$ cat src/rtl/bias_loader.sv
// Purpose: fetch up to ARRAY_N bias words from word-addressed memory and write them into the SIMD bias register file.
// Latency: 3 cycles per bias with immediate grant and 1-cycle read data; done one cycle after the last write.
// Backpressure: a request holds its address until mem_gnt; each gnt or rvalid stall adds one cycle; one read outstanding.
module bias_loader #(
  parameter  int ARRAY_N    = 16,
  parameter  int OUT_WIDTH  = 32,
  parameter  int ADDR_WIDTH = 16,
  localparam int CW         = $clog2(ARRAY_N) + 1
) (
  input  logic                  clk,
  input  logic                  reset,
  input  logic                  start,
  input  logic [ADDR_WIDTH-1:0] base_addr,
  input  logic [CW-1:0]         count,
  output logic                  busy,
  output logic                  done,
  output logic                  mem_req,
  output logic [ADDR_WIDTH-1:0] mem_addr,
  input  logic                  mem_gnt,
  input  logic [OUT_WIDTH-1:0]  mem_rdata,
  input  logic                  mem_rvalid,
  output logic [CW-1:0]         w_index,
  output logic [OUT_WIDTH-1:0]  w_data,
  output logic                  w_en
);

  typedef enum logic [2:0] {
    S_IDLE,
    S_REQ,
    S_WAIT,
    S_WRITE,
    S_DONE
  } state_t;

  state_t                  state_q;
  state_t                  state_d;

  logic [ADDR_WIDTH-1:0]   base_q;    // address of bias[0] for the current load
  logic [CW-1:0]           cnt_q;     // clamped number of biases to load
  logic [CW-1:0]           idx_q;     // index of the bias currently being fetched
  logic [ADDR_WIDTH-1:0]   addr_q;    // registered request address, stable across gnt stalls
  logic [CW-1:0]           w_index_q; // holds across cycles without w_en
  logic [OUT_WIDTH-1:0]    w_data_q;  // latched read word, holds across cycles without w_en

  logic [CW-1:0]           cnt_in;    // count clamped to the number of lanes
  logic                    last;      // current write is the final bias of the load
  logic [CW-1:0]           idx_nxt;

  // Clamp the requested count so w_index can never run past the last lane.
  always_comb begin
    cnt_in = count;
    if (count > CW'(ARRAY_N)) begin
      cnt_in = CW'(ARRAY_N);
    end
  end

  assign last    = (idx_q == cnt_q - CW'(1));
  assign idx_nxt = idx_q + CW'(1);

  // State register; reset aborts any load in flight without a done pulse.
  always_ff @(posedge clk) begin
    if (reset) begin
      state_q <= S_IDLE;
    end else begin
      state_q <= state_d;
    end
  end

  // Next-state and control outputs decoded from the current state.
  always_comb begin
    state_d = state_q;
    busy    = (state_q != S_IDLE);
    done    = (state_q == S_DONE);
    mem_req = (state_q == S_REQ);
    w_en    = (state_q == S_WRITE);
    case (state_q)
      S_IDLE: begin
        // start is only honoured here, so starts while busy or in DONE are dropped
        if (start) begin
          state_d = (cnt_in == '0) ? S_DONE : S_REQ;
        end
      end
      S_REQ: begin
        if (mem_gnt) begin
          state_d = S_WAIT;
        end
      end
      S_WAIT: begin
        if (mem_rvalid) begin
          state_d = S_WRITE;
        end
      end
      S_WRITE: begin
        state_d = last ? S_DONE : S_REQ;
      end
      S_DONE: begin
        state_d = S_IDLE;
      end
      default: begin
        state_d = S_IDLE;
      end
    endcase
  end

  // Load parameters, walk the index/address, and capture read data for the write port.
  always_ff @(posedge clk) begin
    if (reset) begin
      base_q    <= '0;
      cnt_q     <= '0;
      idx_q     <= '0;
      addr_q    <= '0;
      w_index_q <= '0;
      w_data_q  <= '0;
    end else begin
      case (state_q)
        S_IDLE: begin
          if (start) begin
            base_q <= base_addr;
            cnt_q  <= cnt_in;
            idx_q  <= '0;
            // leave the address bus untouched for an empty load that never requests
            if (cnt_in != '0) begin
              addr_q <= base_addr;
            end
          end
        end
        S_WAIT: begin
          // rvalid outside WAIT never reaches here, so stray responses are dropped
          if (mem_rvalid) begin
            w_data_q  <= mem_rdata;
            w_index_q <= idx_q;
          end
        end
        S_WRITE: begin
          if (!last) begin
            idx_q  <= idx_nxt;
            // wraps modulo 2^ADDR_WIDTH by truncation
            addr_q <= base_q + ADDR_WIDTH'(idx_nxt);
          end
        end
        default: begin
        end
      endcase
    end
  end

  assign mem_addr = addr_q;
  assign w_index  = w_index_q;
  assign w_data   = w_data_q;

endmodule

$ cat config.mk
export PLATFORM = asap7
export DESIGN_NAME = bias_loader
export DESIGN_NICKNAME = d
export VERILOG_FILES = /design/src/rtl/bias_loader.sv
export SDC_FILE = /design/constraint.sdc
export NUM_CORES = 1
export LEC_CHECK = 0
export BUFFER_PORTS_ARGS = -buffer_cell BUFx2_ASAP7_75t_R
export CAP_MARGIN = 30
export CORE_ASPECT_RATIO = 0.75
export CORE_MARGIN = 1.2
export CORE_UTILIZATION = 59
export CORNER = TC
export CTS_CLUSTER_SIZE = 20
export DETAILED_ROUTE_END_ITERATION = 8
export PLACE_DENSITY_LB_ADDON = 0.12
export RECOVER_POWER = 25
export SLEW_MARGIN = 20
export SYNTH_ARGS = -nofsm -noshare
export SYNTH_HDL_FRONTEND = slang
export SYNTH_SLANG_ARGS = --single-unit
$ cat constraint.sdc
# times in ps, capacitances in fF
create_clock -name clk -period 820 [get_ports clk]
set_input_delay 0 -clock clk [delete_from_list [all_inputs] [get_ports clk]]
set_output_delay 0 -clock clk [all_outputs]
set_load 0.5 [all_outputs]
==> summary.txt <==
Pwr
  – Clk pwr share: 0.235
  – Logic gate share of total power: 0.274
  – Pwr per Cell Area: 3864 nW/um2
  – Flop pwr share: 0.491
  – Leak: 74.32 nW
  – Switching Power: between 0.00008 and 0.00009 W
  – P_int: 0.0002141 W
  – Sw frac: 0.2821
  – Maximum vdd ir drop: 0.001128 V

Route
  – Routed Antenna Nets: 0
  – Via count: 4919
  – DRC: 0
  – Vias per inst: a little under 7
  – Initial DRC Count: between 100 and 150
  – Pre-antenna DRT Iters: 4
  – Post-Route WL: 1338 um
  – Avg WL per Cell: 1.835 um

STA
  – Final worst-path cycle share: 0.5619
  – Final slew viol count: 0
  – Final hold violation count: 0
  – RSZ-0062 raised after global routing: false
  – Final setup fails: 0
  – Slew HR: 0.3143
  – Tmin final: 460.7 ps
  – Clock skew: between 4 and 5 ps
  – Setup TNS: 0 ps
  – Actual slew at the worst max-slew pin: 219.4 ps
  – Highest clock rate: 2171 MHz

Floorplan
  – Starting Density: 0.6037
  – DIE WIDTH: between 10 and 15 um
  – Rows: 32
  – # IOs: between 100 and 150
  – Total core area: 100.8 um2
  – Die area: 158.1 um2
  – Die H: 11.19 um

Critical path
  – CP endpoint kind: flop
  – Data arrival, critical path: 513 ps
  – Crit-path cells: NOR2x1, XOR2x2, INVx1, FAx1, AO221x1, AO21x2, AOI211x1, NAND3x1, AND3x1, OA21x2
  – Worst Setup SP: idx_q[0]
  – WP buf/inv: 1
  – CP delay by family, top: compound AO/OA/AOI/OAI gates
  – R2R Setup Slk: 359 ps
  – Worst reg2reg path startpoint: idx_q[0]
  – Reg-to-reg critical path endpoint: mem_addr[14]
  – Slowest-stage cell, CP: DFFHQNx1
  – Slowest cell delay on critical path: 89 ps
  – CP required: 873 ps
  – CP Launch Type: flop
  – R2R depth: 10
  – Worst-path maximum fanout: 11
  – Kind of critical path: reg2reg

Global routing
  – Vias in the first global route: 4754
  – All-layer global routing usage: 0.1043
  – Largest net degree at the start of global routing: between 70 and 80
  – GRT overflow: 0
  – First-pass GRT wire length: between 2000 and 2500 um

Hold path
  – Class of the worst hold path: in2reg
  – Worst Hold Depth: 4
  – Hold EP: base_q[15]
  – Critical hold path startpoint: base_addr[15]

Clocking
  – CTS clk-pin slew, worst paths: 23 ps
  – Worst-Skew Late Latency: 64 ps
  – Hold Buf Count CTS: 81
  – Clock Tree Buf Depth: 2
  – CTS tree: done
  – Clock Tree Root: BUFx4
  – TritonCTS Buffers: 9
  – CTS HTree Levels: 3
  – Post-CTS setup buffer count: 0
  – CTS resizes: 0
  – Clk sinks: 82

Final layout
  – Post-Layout Cell Count: 729
  – Share of cells above drive strength 1: 0.5699
  – Layout Nets: approximately 720
  – Commonest non-fill, non-tap cell in the layout: BUFx2
  – Inserted Diodes: 0
  – Most frequent cells in the layout: BUFx2 (200), DFFHQNx1 (82), INVx1 (77), OA211x2 (68), OR2x2 (42)
  – Final core utilization: 0.7661
  – Area growth syn-to-layout: 26.89%

Synth
  – Mapped Avg Cell Area: 0.1270 um2
  – Synth warn: 1
  – Cell area after synthesis: just over 60 um2
  – Net Count, Synth: approximately 540
  – Seq/Total Area, Yosys: 0.3930
  – Synth unique cells: 35
  – Flops & latches, synth: 82
  – Cell count after synthesis: ~480

Job
  – Max_cap viols: 0

Place
  – Buffers on Ports: 114
  – Final HPWL DP: 890.5 um
  – RD Place Congestion: ~0.55
  – Inst Count DP: 623

Status
  – Status: complete, no violations
-- cells in the mapped netlist --
| cell | n | share of area |
|---|---|---|
| DFFHQNx1 | 82 | 0.39 |
| INVx1 | 78 | 0.056 |
| OA211x2 | 68 | 0.13 |
| OR2x2 | 42 | 0.060 |
| BUFx2 | 31 | 0.037 |
| NAND2x1 | 31 | 0.045 |
| AND3x1 | 18 | 0.026 |
| OA21x2 | 16 | 0.027 |
| OR3x1 | 16 | 0.023 |
| AO21x1 | 12 | 0.017 |
| AND2x2 | 11 | 0.016 |
| AOI211x1 | 10 | 0.029 |
| XNOR2x2 | 10 | 0.026 |
| AOI21x1 | 9 | 0.017 |
| NOR2x1 | 8 | 0.012 |
| OAI21x1 | 5 | 0.0096 |
| OR4x1 | 5 | 0.0084 |
| XOR2x2 | 5 | 0.013 |
| AND4x1 | 3 | 0.0050 |
| AO221x1 | 2 | 0.0048 |
| FAx1 | 2 | 0.0067 |
| XNOR2x1 | 2 | 0.0058 |
| AO21x2 | 1 | 0.0017 |
| AO221x2 | 1 | 0.0026 |
| AO31x2 | 1 | 0.0038 |
| AO32x1 | 1 | 0.0019 |
| AOI221x1 | 1 | 0.0034 |
| BUFx3 | 1 | 0.0014 |
| BUFx4f | 1 | 0.0019 |
| BUFx6f | 1 | 0.0024 |
| MAJx2 | 1 | 0.0022 |
| NAND3x1 | 1 | 0.0026 |
| OA22x2 | 1 | 0.0024 |
| OA31x2 | 1 | 0.0036 |
| OAI22x1 | 1 | 0.0024 |
-- area by class of cell --
class	instances	area [um2]
Fill cell	490	23.58
Inverter	78	3.426
Clock buffer	14	1.458
Sequential cell	82	23.91
Multi-Input combinational cell	285	30.91
Clock inverter	1	0.1021
Timing Repair Buffer	205	15.53
Tap cell	64	1.866
-- cell families (layout without fill, tap and decap cells) --
kind of cell             after synthesis  in the layout  share of synthesized area
flip-flops                            82             82                     0.3930
AND/OR/NAND/NOR                      135            135                     0.1972
AO/OA/AOI/OAI                        130            130                     0.2566
XOR/XNOR                              17             17                    0.04529
adder cells (fa/ha/maj)                3              3                   0.008867
buffers and inverters                112            298                    0.09897
-- stage by stage --
step / worst slack [ps] / power, W / cell area (um2) / hold slack [ps]
after floorplan: 400.6 / 0.0002059 / 60.84 / 13.34
after global placement: 371.5 / 0.0002231 / 68.42 / 33.72
after detailed placement: 361.1 / 0.0002240 / 68.42 / 34.63
after CTS: 361.3 / 0.0002971 / 75.89 / 0.1463
after global routing: 343.3 / 0.0003073 / 77.20 / 0.06685
final: 359.3 / 0.0002983 / 77.20 / 3.081
-- registers in the layout (all words and copies together), names as in the netlist --
register and cells:
w_data 32, state_q 3, mem_addr 16, base_q 16
idx_q 5, w_index 5, cnt_q 5
-- metal layers --
metal	vias up	global-route usage	wire [um]
M7	-	0	0
M1	1958	-	-
M2	2568	0.2239	482
M6	0	0	0
M5	0	0.04061	68
M3	312	0.2071	631
M4	81	0.03749	155
-- worst min-delay path, cell delays in order --
cell and delay (ps):
BUFx2 15, BUFx2 18, BUFx2 17, OA211x2 30
-- power by group through the flow --
stage | clock, W | combinational [W] | sequential, W
2_1_floorplan | 0 | 0.0000573 | 0.000149
3_3_place_gp | 0 | 0.0000719 | 0.000151
3_5_place_dp | 0 | 0.0000726 | 0.000151
4_1_cts | 0.0000710 | 0.0000798 | 0.000146
5_1_grt | 0.0000738 | 0.0000863 | 0.000147
6_report | 0.0000700 | 0.0000819 | 0.000146
-- worst max-delay path by stage --
| stage | slack, ps | cells after the start | end |
|---|---|---|---|
| final | 359 | 10 | mem_addr[14] |
| after global routing | 343 | 10 | mem_addr[14] |
| after CTS | 361 | 10 | mem_addr[14] |
| after detailed placement | 361 | 10 | mem_addr[14] |
| after global placement | 372 | 10 | mem_addr[14] |
| after floorplan | 401 | 11 | mem_addr[13] |
Power figures use the tool's default switching activity.
